===== src/rtl/y86_pkg.sv =====
// Shared Y86-64 definitions: instruction codes, status codes, sequencer states.
// Optional Y86_SEQ_STEP_EN adds the single-step wait state.
package y86_pkg;

    localparam logic [3:0] IHALT   = 4'h0;
    localparam logic [3:0] INOP    = 4'h1;
    localparam logic [3:0] IRRMOVQ = 4'h2;
    localparam logic [3:0] IIRMOVQ = 4'h3;
    localparam logic [3:0] IRMMOVQ = 4'h4;
    localparam logic [3:0] IMRMOVQ = 4'h5;
    localparam logic [3:0] IOPQ    = 4'h6;
    localparam logic [3:0] IJXX    = 4'h7;
    localparam logic [3:0] ICALL   = 4'h8;
    localparam logic [3:0] IRET    = 4'h9;
    localparam logic [3:0] IPUSHQ  = 4'hA;
    localparam logic [3:0] IPOPQ   = 4'hB;

    localparam logic [2:0] STAT_AOK = 3'd1;
    localparam logic [2:0] STAT_HLT = 3'd2;
    localparam logic [2:0] STAT_ADR = 3'd3;
    localparam logic [2:0] STAT_INS = 3'd4;

    typedef enum logic [3:0] {
        S_IDLE,
        S_FETCH,
        S_DECODE,
        S_EXEC,
        S_MEM,
        S_WB,
        S_PCUPD,
`ifdef Y86_SEQ_STEP_EN
        S_STEPWAIT,
`endif
        S_HALTED
    } state_t;

endpackage


===== src/rtl/y86_next_pc.sv =====
// Next-PC select: call/taken jXX -> valC, ret -> valM, everything else -> valP.
// Latency: combinational. Backpressure: none.
module y86_next_pc
    import y86_pkg::*;
(
    input  logic [3:0]  icode,
    input  logic        cond,
    input  logic [63:0] valC,
    input  logic [63:0] valM,
    input  logic [63:0] valP,
    output logic [63:0] new_pc
);

    always_comb begin
        new_pc = valP;
        case (icode)
            ICALL:   new_pc = valC;
            IJXX:    new_pc = cond ? valC : valP;
            IRET:    new_pc = valM;
            default: new_pc = valP;
        endcase
    end

endmodule


===== src/rtl/y86_seq_ctrl.sv =====
// Sequential Y86-64 control FSM: one stage per clock, owns PC, status and counters.
// Latency: 6 clocks per instruction. Backpressure: none; Y86_SEQ_STEP_EN gates each instruction on step.
module y86_seq_ctrl
    import y86_pkg::*;
#(
    parameter logic [63:0] RESET_PC = 64'd0,
    parameter int          CNT_W    = 32
)
(
    input  logic             clk,
    input  logic             rst_n,
    input  logic             start,
`ifdef Y86_SEQ_STEP_EN
    input  logic             step,
`endif
    input  logic [3:0]       icode,
    input  logic             cond,
    input  logic [63:0]      valC,
    input  logic [63:0]      valP,
    input  logic [63:0]      valM,
    input  logic             hlt,
    input  logic             in_mem,
    input  logic             in_inst,
    input  logic             dmem_err,
    output logic [63:0]      PC,
    output logic             fetch_en,
    output logic             decode_en,
    output logic             exec_en,
    output logic             mem_en,
    output logic             wb_en,
    output logic [2:0]       stat,
    output logic             busy,
    output logic             done,
    output logic [CNT_W-1:0] cycle_cnt,
    output logic [CNT_W-1:0] instr_cnt
);

    state_t      state, state_nxt;
    logic [63:0] new_pc;
    logic        cycle_cnt_en;
    logic        step_go;

    y86_next_pc u_next_pc (
        .icode  (icode),
        .cond   (cond),
        .valC   (valC),
        .valM   (valM),
        .valP   (valP),
        .new_pc (new_pc)
    );

`ifdef Y86_SEQ_STEP_EN
    // Rising-edge detect so a step held across entry into STEPWAIT is not consumed.
    logic step_q;
    always_ff @(posedge clk or negedge rst_n) begin
        if (!rst_n) step_q <= 1'b0;
        else        step_q <= step;
    end
    assign step_go = step && !step_q;
`else
    assign step_go = 1'b0;
`endif

    always_ff @(posedge clk or negedge rst_n) begin
        if (!rst_n) state <= S_IDLE;
        else        state <= state_nxt;
    end

    always_comb begin
        state_nxt = state;
        case (state)
            S_IDLE:   if (start) state_nxt = S_FETCH;
            S_FETCH:  state_nxt = (in_mem || in_inst || hlt) ? S_HALTED : S_DECODE;
            S_DECODE: state_nxt = S_EXEC;
            S_EXEC:   state_nxt = S_MEM;
            S_MEM:    state_nxt = dmem_err ? S_HALTED : S_WB;
            S_WB:     state_nxt = S_PCUPD;
`ifdef Y86_SEQ_STEP_EN
            S_PCUPD:    state_nxt = S_STEPWAIT;
            S_STEPWAIT: if (step_go) state_nxt = S_FETCH;
`else
            S_PCUPD:  state_nxt = step_go ? S_FETCH : S_FETCH;
`endif
            S_HALTED: state_nxt = S_HALTED;
            default:  state_nxt = S_IDLE;
        endcase
    end

    always_comb begin
        fetch_en     = (state == S_FETCH);
        decode_en    = (state == S_DECODE);
        exec_en      = (state == S_EXEC);
        mem_en       = (state == S_MEM);
        wb_en        = (state == S_WB);
        done         = (state == S_HALTED);
        busy         = (state != S_IDLE) && (state != S_HALTED);
        cycle_cnt_en = busy;
`ifdef Y86_SEQ_STEP_EN
        if (state == S_STEPWAIT) cycle_cnt_en = 1'b0;
`endif
    end

    // PC, status and retired count only move in the state that owns them.
    always_ff @(posedge clk or negedge rst_n) begin
        if (!rst_n) begin
            PC        <= RESET_PC;
            stat      <= STAT_AOK;
            instr_cnt <= '0;
        end else begin
            case (state)
                S_IDLE: if (start) begin
                    PC        <= RESET_PC;
                    stat      <= STAT_AOK;
                    instr_cnt <= '0;
                end
                S_FETCH: begin
                    if (in_mem)       stat <= STAT_ADR;
                    else if (in_inst) stat <= STAT_INS;
                    else if (hlt) begin
                        stat <= STAT_HLT;
                        if (instr_cnt != '1) instr_cnt <= instr_cnt + CNT_W'(1);
                    end
                end
                S_MEM: if (dmem_err) stat <= STAT_ADR;
                S_PCUPD: begin
                    PC <= new_pc;
                    if (instr_cnt != '1) instr_cnt <= instr_cnt + CNT_W'(1);
                end
                default: ;
            endcase
        end
    end

    always_ff @(posedge clk or negedge rst_n) begin
        if (!rst_n)                                    cycle_cnt <= '0;
        else if (state == S_IDLE && start)             cycle_cnt <= '0;
        else if (cycle_cnt_en && cycle_cnt != '1)      cycle_cnt <= cycle_cnt + CNT_W'(1);
    end

endmodule


===== config.mk =====
export PLATFORM = ihp-sg13g2
export DESIGN_NAME = y86_seq_ctrl
export DESIGN_NICKNAME = d
export VERILOG_FILES = /design/src/rtl/y86_pkg.sv /design/src/rtl/y86_next_pc.sv /design/src/rtl/y86_seq_ctrl.sv
export SDC_FILE = /design/constraint.sdc
export NUM_CORES = 1
export LEC_CHECK = 0
export ABC_AREA = 0
export ABC_CLOCK_PERIOD_IN_PS = 1700
export BUFFER_PORTS_ARGS = -buffer_cell sg13g2_buf_4
export CELL_PAD_IN_SITES_DETAIL_PLACEMENT = 0
export CELL_PAD_IN_SITES_GLOBAL_PLACEMENT = 1
export CORE_ASPECT_RATIO = 0.6
export CORE_MARGIN = 20
export CORE_UTILIZATION = 38
export DETAILED_ROUTE_END_ITERATION = 10
export GPL_TIMING_DRIVEN = 0
export HOLD_SLACK_MARGIN = 0.02
export PLACE_DENSITY_LB_ADDON = 0.1
export REMOVE_ABC_BUFFERS = 1
export SKIP_LAST_GASP = 1
export SYNTH_ARGS = -nofsm -noshare
export SYNTH_HDL_FRONTEND = slang
export SYNTH_SLANG_ARGS = --single-unit

===== constraint.sdc =====
create_clock -name clk -period 1.7 [get_ports clk]
set_input_delay 0.085 -clock clk [delete_from_list [all_inputs] [get_ports clk]]
set_output_delay 0.085 -clock clk [all_outputs]
set_load 0.02 [all_outputs]

==> flow_metrics.env, run 1 <==
export IMPL_outcome="finished with violations"
export IMPL_violations="fanout limit"
export IMPL_drcViolationCount=0
export IMPL_hold_ws_ns=0.0389
export IMPL_netlist_instances=860
export IMPL_post_dp_hpwl_um=36100
export IMPL_dr_wl_metal4_um=1520
export IMPL_power_density_nw_per_um2=674
export IMPL_peakVddDrop_mv=16.3
export IMPL_initial_core_util=0.398
export IMPL_grt_max_degree=17
export IMPL_ys_warn_count=1
export IMPL_ios=342
export IMPL_nets=1627
export IMPL_setup_violations=0
export IMPL_p_sw_frac=0.278
export IMPL_antenna_found_initial=0
export IMPL_clk_latency_ns=0.36
export IMPL_power_net_switching_mw=4.20
export IMPL_portBuffers=341
export IMPL_wl_per_cell_um=32.5
export IMPL_vias_per_cell=5.92
export IMPL_detail_route_antenna_nets=0
export IMPL_end_kind="register"
export IMPL_cts_tree="done"
export IMPL_yosysUniqueCellTypes=32
export IMPL_min_period_over_period=0.947
export IMPL_synth_seq_area_share=0.486
export IMPL_seqPwrFrac=0.398
export IMPL_fp_dieW_um=283
export IMPL_routabilityCongestion=0.594
export IMPL_slew_viol_final=0
export IMPL_cp_slowest_cell="dlygate4sd3_1"
export IMPL_start_kind="primary input"
export IMPL_grt_pass1_wl_um=68200
export IMPL_first_pass_iters=4
export IMPL_die_h_um=186
export IMPL_fin_skew_ns=0.00783
export IMPL_leakage_nw=944
export IMPL_fp_coreArea_um2=34000
export IMPL_cts_root_buf="buf_8"
export IMPL_grt_pass1_vias=8869
export IMPL_crit_chain="buf_4 -> inv_1 -> nor3_1 -> and2_1 -> buf_1 -> buf_1 -> buf_2 -> buf_2 -> a22oi_1 -> a21oi_1 -> dlygate4sd3_1 -> a21o_1"
export IMPL_routed_wl_um=46400
export IMPL_synth_area_um2=13500
export IMPL_cts_sinks=134
export IMPL_vias=8449
export IMPL_grt_util_all_layers=0.114
export IMPL_critical_path_class="in -> reg"
export IMPL_cap_violations=0
export IMPL_hold_violations=0
export IMPL_min_period_ns=1.61
export IMPL_dr_wl_metal3_um=19000
export IMPL_cts_inserted_buffers=49
export IMPL_rsz0062_at_grt="yes"
export IMPL_ys_flop_type="dfrbpq_1"
export IMPL_power_frac_clock=0.267
export IMPL_rows=37
export IMPL_n_tap_cell=0
export IMPL_drv_fanout=1
export IMPL_worstPathMaxFanout=8
export IMPL_pwr_share_comb=0.335
export IMPL_die_area_um2=52700
export IMPL_drive_gt1_frac=0.319
export IMPL_required_ns=1.94
export IMPL_cts_max_level=5
export IMPL_cts_path_max_buffers=3
export IMPL_avgSynthCellArea_um2=15.7
export IMPL_hold_class="in -> reg"
export IMPL_first_iter_violations=485
export IMPL_p_int_mw=10.9
export IMPL_fillerInstances=1670
export IMPL_ys_ff_latch=134
export IMPL_clk_pin_slew_ns=0.03
export IMPL_worstMarginPinSlew_ns=0.316
export IMPL_finalPower_mw=15.1
export IMPL_cp_slowest_stage_delay_ns=0.39
export IMPL_metal2_length_um=25800
export IMPL_grt_ovfl_total=0
export IMPL_fmax_ghz=0.621
export IMPL_area_growth_pct=65.7
export IMPL_arrival_ns=1.85
export IMPL_maxSlewHeadroom=0.874
export IMPL_diodes=0
-- cell usage after synthesis (3+ instances only) --
| cell type | instances | area share |
|---|---|---|
| dfrbpq_1 | 134 | 0.49 |
| nand4_1 | 20 | 0.016 |
| nor4_2 | 3 | 0.0048 |
| and3_1 | 3 | 0.0028 |
| buf_2 | 13 | 0.0087 |
| inv_1 | 19 | 0.0077 |
| or3_1 | 6 | 0.0056 |
| or4_1 | 3 | 0.0032 |
| nand3_1 | 40 | 0.027 |
| buf_4 | 4 | 0.0043 |
| nor3_1 | 19 | 0.013 |
| buf_1 | 52 | 0.028 |
| a22oi_1 | 68 | 0.055 |
| o21ai_1 | 67 | 0.045 |
| nand2b_1 | 14 | 0.0094 |
| and2_1 | 15 | 0.010 |
| and4_1 | 7 | 0.0075 |
| nor2b_1 | 7 | 0.0047 |
| xor2_1 | 6 | 0.0064 |
| nor2_1 | 38 | 0.020 |
| a21oi_1 | 92 | 0.062 |
| or2_1 | 7 | 0.0047 |
| and3_2 | 3 | 0.0028 |
| mux2_1 | 3 | 0.0040 |
| nand2_1 | 108 | 0.058 |
| nand3b_1 | 5 | 0.0047 |
| a21o_1 | 96 | 0.090 |
-- cell usage in the layout (no fill, tap or decap), types with 3 or more instances in the layout --
cell | synthesis | routed
buf_4 | 4 | 349
dfrbpq_1 | 134 | 130
nand2_1 | 108 | 108
dlygate4sd3_1 | 0 | 108
a21o_1 | 96 | 95
buf_1 | 52 | 92
a21oi_1 | 92 | 91
a22oi_1 | 68 | 68
o21ai_1 | 67 | 67
nand3_1 | 40 | 40
buf_8 | 2 | 39
nor2_1 | 38 | 36
buf_2 | 13 | 28
inv_1 | 19 | 24
nand4_1 | 20 | 20
nor3_1 | 19 | 17
buf_16 | 0 | 16
and2_1 | 15 | 14
nand2b_1 | 14 | 14
or2_1 | 7 | 7
and4_1 | 7 | 6
xor2_1 | 6 | 6
or3_1 | 6 | 6
nor2b_1 | 7 | 6
nand3b_1 | 5 | 5
dfrbpq_2 | 0 | 4
and3_2 | 3 | 3
and3_1 | 3 | 3
nor4_2 | 3 | 3
a21oi_2 | 2 | 3
mux2_1 | 3 | 3
or4_1 | 3 | 3
-- through the flow --
stage / instance area [um2] / cells / util / worst slack [ns] / setup TNS [ns]
global placement: 17900 / 1130 / 0.526 / -2.66 / -259.67
CTS: 22200 / 1415 / 0.653 / 0.000930 / 0
global route: 22400 / 1427 / 0.659 / -0.0108 / -0.0320
detailed placement: 18600 / 1237 / 0.549 / -0.632 / -39.28
finish: 22400 / 1427 / 0.659 / 0.0900 / 0
floorplan: 12900 / 789 / - / -0.978 / -88.85
-- sequential cells by signal, summed over array words and instances (netlist names) --
register and flops:
PC 64, instr_cnt 32, cycle_cnt 32, stat 3, state 3
-- cells by family (layout without fill, tap and decap cells) --
logic type             Yosys count  after routing  share of synthesized area
buffers and inverters           91            658                     0.0526
multiplexers                     3              3                    0.00403
AO/OA/AOI/OAI                  325            325                      0.254
XOR/XNOR                         7              7                    0.00752
AND/OR/NAND/NOR                300            300                      0.196
flip-flops                     134            134                      0.486
-- power by group through the flow --
stage	sequential [mW]	combinational (mW)	clock [mW]
detailed placement	6.03	4.50	0
global route	6.08	5.43	4.21
finish	6.01	5.05	4.03
floorplan	6.48	1.55	0
CTS	6.00	4.97	4.04
global placement	6.06	4.20	0
-- layer usage --
metal	track usage	share of wire	vias up
Metal5	0	0.00037	-
Metal4	0.00421	0.033	3
Metal3	0.169	0.41	186
Metal2	0.302	0.56	3923
Metal1	-	-	4337
-- worst max-delay path, delay by kind of cell --
family / cells / cell delay [ns]
AOI/OAI and AO/OA: 3 / 0.29
and+or+nand+nor: 2 / 0.27
buffers and inverters: 7 / 1.22
-- cell type report --
cell class / instances / area [um2] / area share
clock buffer: 49 / 1500 / 0.0672
clock inverter: 6 / 32.7 / 0.00146
inverter: 20 / 112 / 0.00502
multi-input combinational: 635 / 6270 / 0.280
sequential: 134 / 6570 / 0.294
timing repair buffer: 583 / 7890 / 0.353
-- timing repair --
item,in CTS,in global routing
cloned,0,0
hold buffers,108,0
endpoints found under the setup margin,120,85
pin swaps,9,8
setup buffers,16,15
resized for setup,40,28
endpoints found under the hold margin,67,0
-- path summary, 6_finish.rpt --
kind	from	endpoint	slack [ns]	cells after the start
hold reg to reg	stat[1]	stat[1]	0.30	2
setup reg to reg	state[0]	PC[10]	0.10	8
hold / removal	valP[17]	PC[17]	0.04	4
min in group asynchronous	rst_n	cycle_cnt[15]	0.31	3
setup / recovery	icode[3]	PC[15]	0.09	12
max in group asynchronous	rst_n	PC[31]	0.75	5
Note: power is estimated with default switching activity, not from simulation.
==> run 2, diff against run 1 <==
--- a/config.mk
+++ b/config.mk
@@ -10,7 +10,7 @@
 export BUFFER_PORTS_ARGS = -buffer_cell sg13g2_buf_4
 export CELL_PAD_IN_SITES_DETAIL_PLACEMENT = 0
 export CELL_PAD_IN_SITES_GLOBAL_PLACEMENT = 1
-export CORE_ASPECT_RATIO = 0.6
+export CORE_ASPECT_RATIO = 1.4
 export CORE_MARGIN = 20
 export CORE_UTILIZATION = 38
 export DETAILED_ROUTE_END_ITERATION = 10
==> run 2 against run 1 <==
The flow still finishes with violations (fanout limit). Clock power about the same. Via count is 2.7% higher. Clock-buffer cell count unchanged. Critical path depth down 5. First-iteration DRC count grew 8.9%. Worst hold slack worse by 0.0019 ns. Clock skew fell by 0.0012 ns. Register-to-register slack barely moved. Critical endpoint is now cycle_cnt[21].
==> flow_metrics.env, run 2 (synthesized netlist as in run 1, its figures left out) <==
export IMPL_cts_sinks=134
export IMPL_rsz0062_at_grt="yes"
export IMPL_hold_ws_ns=0.0369
export IMPL_outcome="finished with violations"
export IMPL_violations="fanout limit"
export IMPL_leakage_nw=996
export IMPL_cts_path_max_buffers=3
export IMPL_fmax_ghz=0.626
export IMPL_cp_slowest_stage_delay_ns=0.30
export IMPL_routed_wl_um=46800
export IMPL_cap_violations=0
export IMPL_register_area_um2=6570
export IMPL_grt_util_all_layers=0.115
export IMPL_grt_pass1_vias=8842
export IMPL_first_pass_iters=5
export IMPL_multiInputGateArea_um2=6280
export IMPL_vias_per_cell=6.07
export IMPL_diodes=0
export IMPL_setup_violations=0
export IMPL_n_tap_cell=0
export IMPL_peakVddDrop_mv=42.9
export IMPL_fp_dieW_um=199
export IMPL_crit_top_cell="nand4_1"
export IMPL_reg_top3="PC: 64 flops, cycle_cnt: 32 flops, instr_cnt: 32 flops"
export IMPL_min_period_over_period=0.940
export IMPL_antenna_found_initial=0
export IMPL_min_period_ns=1.60
export IMPL_end_kind="register"
export IMPL_worstMarginPinSlew_ns=0.332
export IMPL_crit_chain="buf_2 -> nand4_1 -> nor3_2 -> nand4_1 -> nor3_1 -> mux2_1 -> a21o_1"
export IMPL_rows=58
export IMPL_final_common_cell="buf_4"
export IMPL_clk_pin_slew_ns=0.03
export IMPL_cts_inserted_buffers=49
export IMPL_grt_pass1_wl_um=67900
export IMPL_nets=1629
export IMPL_power_density_nw_per_um2=673
export IMPL_detail_route_antenna_nets=0
export IMPL_worstPathMaxFanout=8
export IMPL_start_kind="register"
export IMPL_hold_class="in -> reg"
export IMPL_grt_max_degree=17
export IMPL_top_register="PC"
export IMPL_cts_max_level=5
export IMPL_die_h_um=263
export IMPL_fin_skew_ns=0.00661
export IMPL_critical_path_class="reg -> reg"
export IMPL_maxSlewHeadroom=0.868
export IMPL_place_area_um2=18700
export IMPL_fillerInstances=1741
export IMPL_hold_violations=0
export IMPL_vias=8678
export IMPL_cts_root_buf="buf_8"
export IMPL_post_dp_hpwl_um=35500
export IMPL_wl_per_cell_um=32.7
export IMPL_initial_core_util=0.388
export IMPL_layout_common_cells="355 x buf_4, 133 x dfrbpq_1, 108 x nand2_1, 108 x dlygate4sd3_1, 99 x buf_1"
export IMPL_design_area_um2=22400
export IMPL_cp_slowest_cell="nand4_1"
export IMPL_first_iter_violations=528
export IMPL_required_ns=1.95
export IMPL_cts_tree="done"
export IMPL_drcViolationCount=0
export IMPL_slew_viol_final=0
export IMPL_arrival_ns=1.85
export IMPL_drive_gt1_frac=0.314
export IMPL_clk_latency_ns=0.37
export IMPL_grt_ovfl_total=0
export IMPL_ios=342
export IMPL_largest_reg_flops=64
export IMPL_portBuffers=341
export IMPL_die_area_um2=52500
export IMPL_routabilityCongestion=0.584
export IMPL_area_growth_pct=65.5
export IMPL_drv_fanout=1
export IMPL_fp_coreArea_um2=34800
run 2: cell types whose count changed in the layout (fill, tap and decap cells not counted), sizes merged:
cell,change
buf,+2
run 2: worst paths after layout:
kind / cells past startpoint / slack, ns / endpoint / start
worst min register to register: 2 / 0.30 / stat[0] / stat[0]
max in group asynchronous: 5 / 0.75 / PC[52] / rst_n
min in group asynchronous: 2 / 0.10 / stat[1] / rst_n
worst max register to register: 7 / 0.10 / cycle_cnt[21] / cycle_cnt[4]
worst min-delay path: 4 / 0.04 / PC[8] / valP[8]
worst max-delay path: 7 / 0.10 / cycle_cnt[21] / cycle_cnt[4]
run 2: report_power, final:
part	internal, mW	switching (mW)	total [mW]
clock	2.80	1.20	4.00
sequential	5.60	0.404	6.01
combinational	2.46	2.58	5.04
run 2: worst max-delay path, delay by kind of cell (launching register included):
| kind | cells | cell delay, ns |
|---|---|---|
| mux | 1 | 0.20 |
| simple gates | 4 | 0.83 |
| flops | 1 | 0.21 |
| compound gates | 1 | 0.10 |
| buf+inv | 1 | 0.14 |
run 2: repair_timing:
action,CTS,global route
hold endpoints to repair,69,0
pin swaps,4,11
hold buffers,108,0
setup buffers,9,18
endpoints found under the setup margin,116,103
resized for setup,34,24
run 2: metal layers:
metal	global-route usage	vias to the layer above	wire, um
Metal1	-	4336	-
Metal2	0.268	4141	21900
Metal4	0	4	1180
Metal5	0	-	10
Metal3	0.198	197	23600
run 2: layout make-up:
| cell class | instances | share of cell area |
|---|---|---|
| Clock buffer | 49 | 0.0673 |
| Clock inverter | 6 | 0.00146 |
| Inverter | 20 | 0.00503 |
| Multi-Input combinational cell | 635 | 0.281 |
| Sequential cell | 134 | 0.294 |
| Timing Repair Buffer | 585 | 0.352 |
run 2: per-stage QoR:
step	utilization	power, mW	cells	setup TNS [ns]	worst slack, ns
after global routing	0.642	15.7	1429	-0.0451	-0.0270
final	0.642	15.0	1429	0	0.102
after CTS	0.635	14.9	1411	-0.413	-0.0568
after floorplan	-	8.03	789	-88.85	-0.978
after global placement	0.513	10.3	1130	-260.05	-2.67
after detailed placement	0.536	10.5	1241	-28.72	-0.586
==> run 3, diff against run 2 <==
--- a/config.mk
+++ b/config.mk
@@ -12,7 +12,7 @@
 export CELL_PAD_IN_SITES_GLOBAL_PLACEMENT = 1
 export CORE_ASPECT_RATIO = 1.4
 export CORE_MARGIN = 20
-export CORE_UTILIZATION = 38
+export CORE_UTILIZATION = 39
 export DETAILED_ROUTE_END_ITERATION = 10
 export GPL_TIMING_DRIVEN = 0
 export HOLD_SLACK_MARGIN = 0.02
@@ -21,4 +21,5 @@
 export SKIP_LAST_GASP = 1
 export SYNTH_ARGS = -nofsm -noshare
 export SYNTH_HDL_FRONTEND = slang
+export SYNTH_HIERARCHICAL = 1
 export SYNTH_SLANG_ARGS = --single-unit
==> run 3 against run 2 <==
The flow still finishes with violations (fanout limit). Synthesized cell count up 27%. Global-route usage rose by 0.52 points. Largest power group unchanged. Clock power barely moved. Utilization decreased by 2.9 points. Area after synthesis increased by 13%. Cell count increased by 15%. Worst hold slack gained 0.0072 ns.
==> flow_metrics.env, run 3 <==
export IMPL_outcome="finished with violations"
export IMPL_violations="fanout limit"
export IMPL_first_pass_iters=5
export IMPL_cts_path_max_buffers=3
export IMPL_grt_pass1_wl_um=77200
export IMPL_hold_violations=0
export IMPL_yosysUniqueCellTypes=33
export IMPL_cts_sinks=134
export IMPL_post_dp_hpwl_um=39900
export IMPL_nets=1847
export IMPL_vias=9989
export IMPL_min_period_over_period=0.927
export IMPL_drive_gt1_frac=0.259
export IMPL_ys_ff_latch=134
export IMPL_diodes=0
export IMPL_clk_pin_slew_ns=0.02
export IMPL_antenna_found_initial=0
export IMPL_power_density_nw_per_um2=696
export IMPL_end_kind="register"
export IMPL_grt_ovfl_total=0
export IMPL_grt_pass1_vias=10257
export IMPL_leakage_nw=1140
export IMPL_netlist_instances=1090
export IMPL_synthXorXnorAreaFrac=0.00284
export IMPL_worst_slack_ns=0.124
export IMPL_synth_seq_area_share=0.428
export IMPL_vias_per_cell=6.06
export IMPL_drcViolationCount=0
export IMPL_register_area_um2=6560
export IMPL_hold_class="in -> reg"
export IMPL_design_area_um2=23600
export IMPL_portBuffers=341
export IMPL_fp_coreArea_um2=38500
export IMPL_cts_inserted_buffers=49
export IMPL_setup_violations=0
export IMPL_initial_core_util=0.398
export IMPL_yosys_cell_count_top_type="inv_1"
export IMPL_synth_area_um2=15300
export IMPL_first_iter_violations=511
export IMPL_n_tap_cell=0
export IMPL_wl_per_cell_um=32.0
export IMPL_multiInputGateArea_um2=6410
export IMPL_slew_viol_final=0
export IMPL_fmax_ghz=0.634
export IMPL_ys_warn_count=4
export IMPL_rows=61
export IMPL_grt_util_all_layers=0.120
export IMPL_reg_top3="PC: 64 flops, cycle_cnt: 32 flops, instr_cnt: 32 flops"
export IMPL_worstMarginPinSlew_ns=0.458
export IMPL_synth_compound_area_frac=0.239
export IMPL_die_area_um2=57000
export IMPL_cap_violations=0
export IMPL_yosysTopAreaCell="dfrbpq_1"
export IMPL_cts_root_buf="buf_8"
export IMPL_drv_fanout=1
export IMPL_detail_route_antenna_nets=0
export IMPL_min_period_ns=1.58
export IMPL_area_growth_pct=54.0
export IMPL_arrival_ns=1.83
export IMPL_die_h_um=275
export IMPL_fillerInstances=2058
export IMPL_synth_comb_area_leader="compound AO/OA/AOI/OAI gates"
export IMPL_grt_max_degree=17
export IMPL_peakVddDrop_mv=13.0
export IMPL_routabilityCongestion=0.514
export IMPL_top_register="PC"
export IMPL_critical_path_class="in -> reg"
export IMPL_start_kind="primary input"
export IMPL_fin_skew_ns=0.00490
export IMPL_largest_reg_flops=64
export IMPL_required_ns=1.95
export IMPL_cts_tree="done"
export IMPL_synth_top_area_frac=0.428
export IMPL_final_common_cell="buf_4"
export IMPL_maxSlewHeadroom=0.817
export IMPL_clk_latency_ns=0.37
export IMPL_ios=342
export IMPL_fp_dieW_um=208
export IMPL_synth_area_leaders="dfrbpq_1 43%, a22oi_1 9.6%, inv_1 7.8%"
export IMPL_place_area_um2=20100
export IMPL_cts_max_level=5
export IMPL_yosys_top_cells_count="220 x inv_1, 135 x a22oi_1, 134 x dfrbpq_1"
export IMPL_layout_common_cells="350 x buf_4, 226 x inv_1, 135 x a22oi_1"
export IMPL_worstPathMaxFanout=8
export IMPL_avgSynthCellArea_um2=14.1
export IMPL_routed_wl_um=52800
export IMPL_fin_util=0.613
export IMPL_yosys_area_share_simple=0.173
export IMPL_place_ws_ns=-0.526
export IMPL_synthMuxAreaShare=0.00118
export IMPL_ys_flop_type="dfrbpq_1"
[run 3: cell types whose count changed in the layout (fill, tap and decap cells not counted), moves of 12 or more]
cell      delta
nand2_1     -74
o21ai_1     +65
a22oi_1     +67
inv_1      +202
nand4_1     +15
buf_1       +22
nor2_1      -14
a21oi_1     +12
nand2b_1    -12
a21o_1      -90
or3_1       +28
[run 3: cell families after synthesis]
logic type	Yosys count
AOI/OAI and AO/OA	375
xor gates and xnor gates	3
buffers and inverters	316
DFF	134
muxes	1
and+or+nand+nor	261
[run 3: per-layer routing]
metal	wire length, um	GRT usage	vias to the layer above
Metal1	-	-	4990
Metal2	25500	0.282	4737
Metal3	25500	0.201	254
Metal4	1730	0.00419	8
Metal5	51	0	-
[run 3: power by group]
| part | internal, mW | switching, mW |
|---|---|---|
| combinational | 2.53 | 3.01 |
| clock | 2.80 | 1.20 |
| sequential | 6.14 | 0.764 |
| total | 11.5 | 4.98 |
[run 3: cell type report]
class	count	area share
clock inverters	6	0.00138
repair buffers	598	0.335
clock buffers	49	0.0637
multi-input cells	640	0.272
flip-flops and latches	134	0.278
inverters	220	0.0507
[run 3: path summary, 6_finish.rpt]
path                       cells after the start  startpoint  slack [ns]       endpoint
setup reg to reg                               8    state[2]        0.14  cycle_cnt[22]
hold / removal                                 5    valM[60]        0.04         PC[60]
max in group asynchronous                      5       rst_n        0.79  cycle_cnt[31]
hold reg to reg                                2       PC[2]        0.30          PC[2]
min in group asynchronous                      3       rst_n        0.23         PC[33]
setup / recovery                              14    icode[3]        0.12         PC[43]
[run 3: per-stage QoR]
| stage | power (mW) | setup TNS [ns] | std cells | hold slack (ns) |
|---|---|---|---|---|
| after floorplan | 9.17 | -108.49 | 994 | 0.181 |
| after global placement | 11.9 | -308.91 | 1335 | 0.266 |
| after detailed placement | 12.2 | -29.36 | 1467 | 0.272 |
| after CTS | 16.4 | 0 | 1637 | 0.0202 |
| after global routing | 17.3 | -0.00101 | 1647 | 0.0331 |
| final | 16.4 | 0 | 1647 | 0.0441 |
[run 3: worst max-delay path, stage by stage]
cell and delay, ns:
buf_4 0.06, buf_1 0.14, buf_2 0.16, nor2b_1 0.09, nand4_1 0.16, buf_1 0.15
buf_2 0.15, and2_1 0.09, buf_1 0.11, buf_1 0.17, buf_2 0.16, o21ai_1 0.15
a22oi_1 0.10, inv_1 0.04
[run 3: repair_timing]
| item | CTS | global route |
|---|---|---|
| setup buffers | 7 | 10 |
| pin swaps | 4 | 4 |
| endpoints found under the hold margin | 66 | 0 |
| resized for setup | 11 | 22 |
| hold buffers | 109 | 0 |
| endpoints found under the setup margin | 69 | 97 |
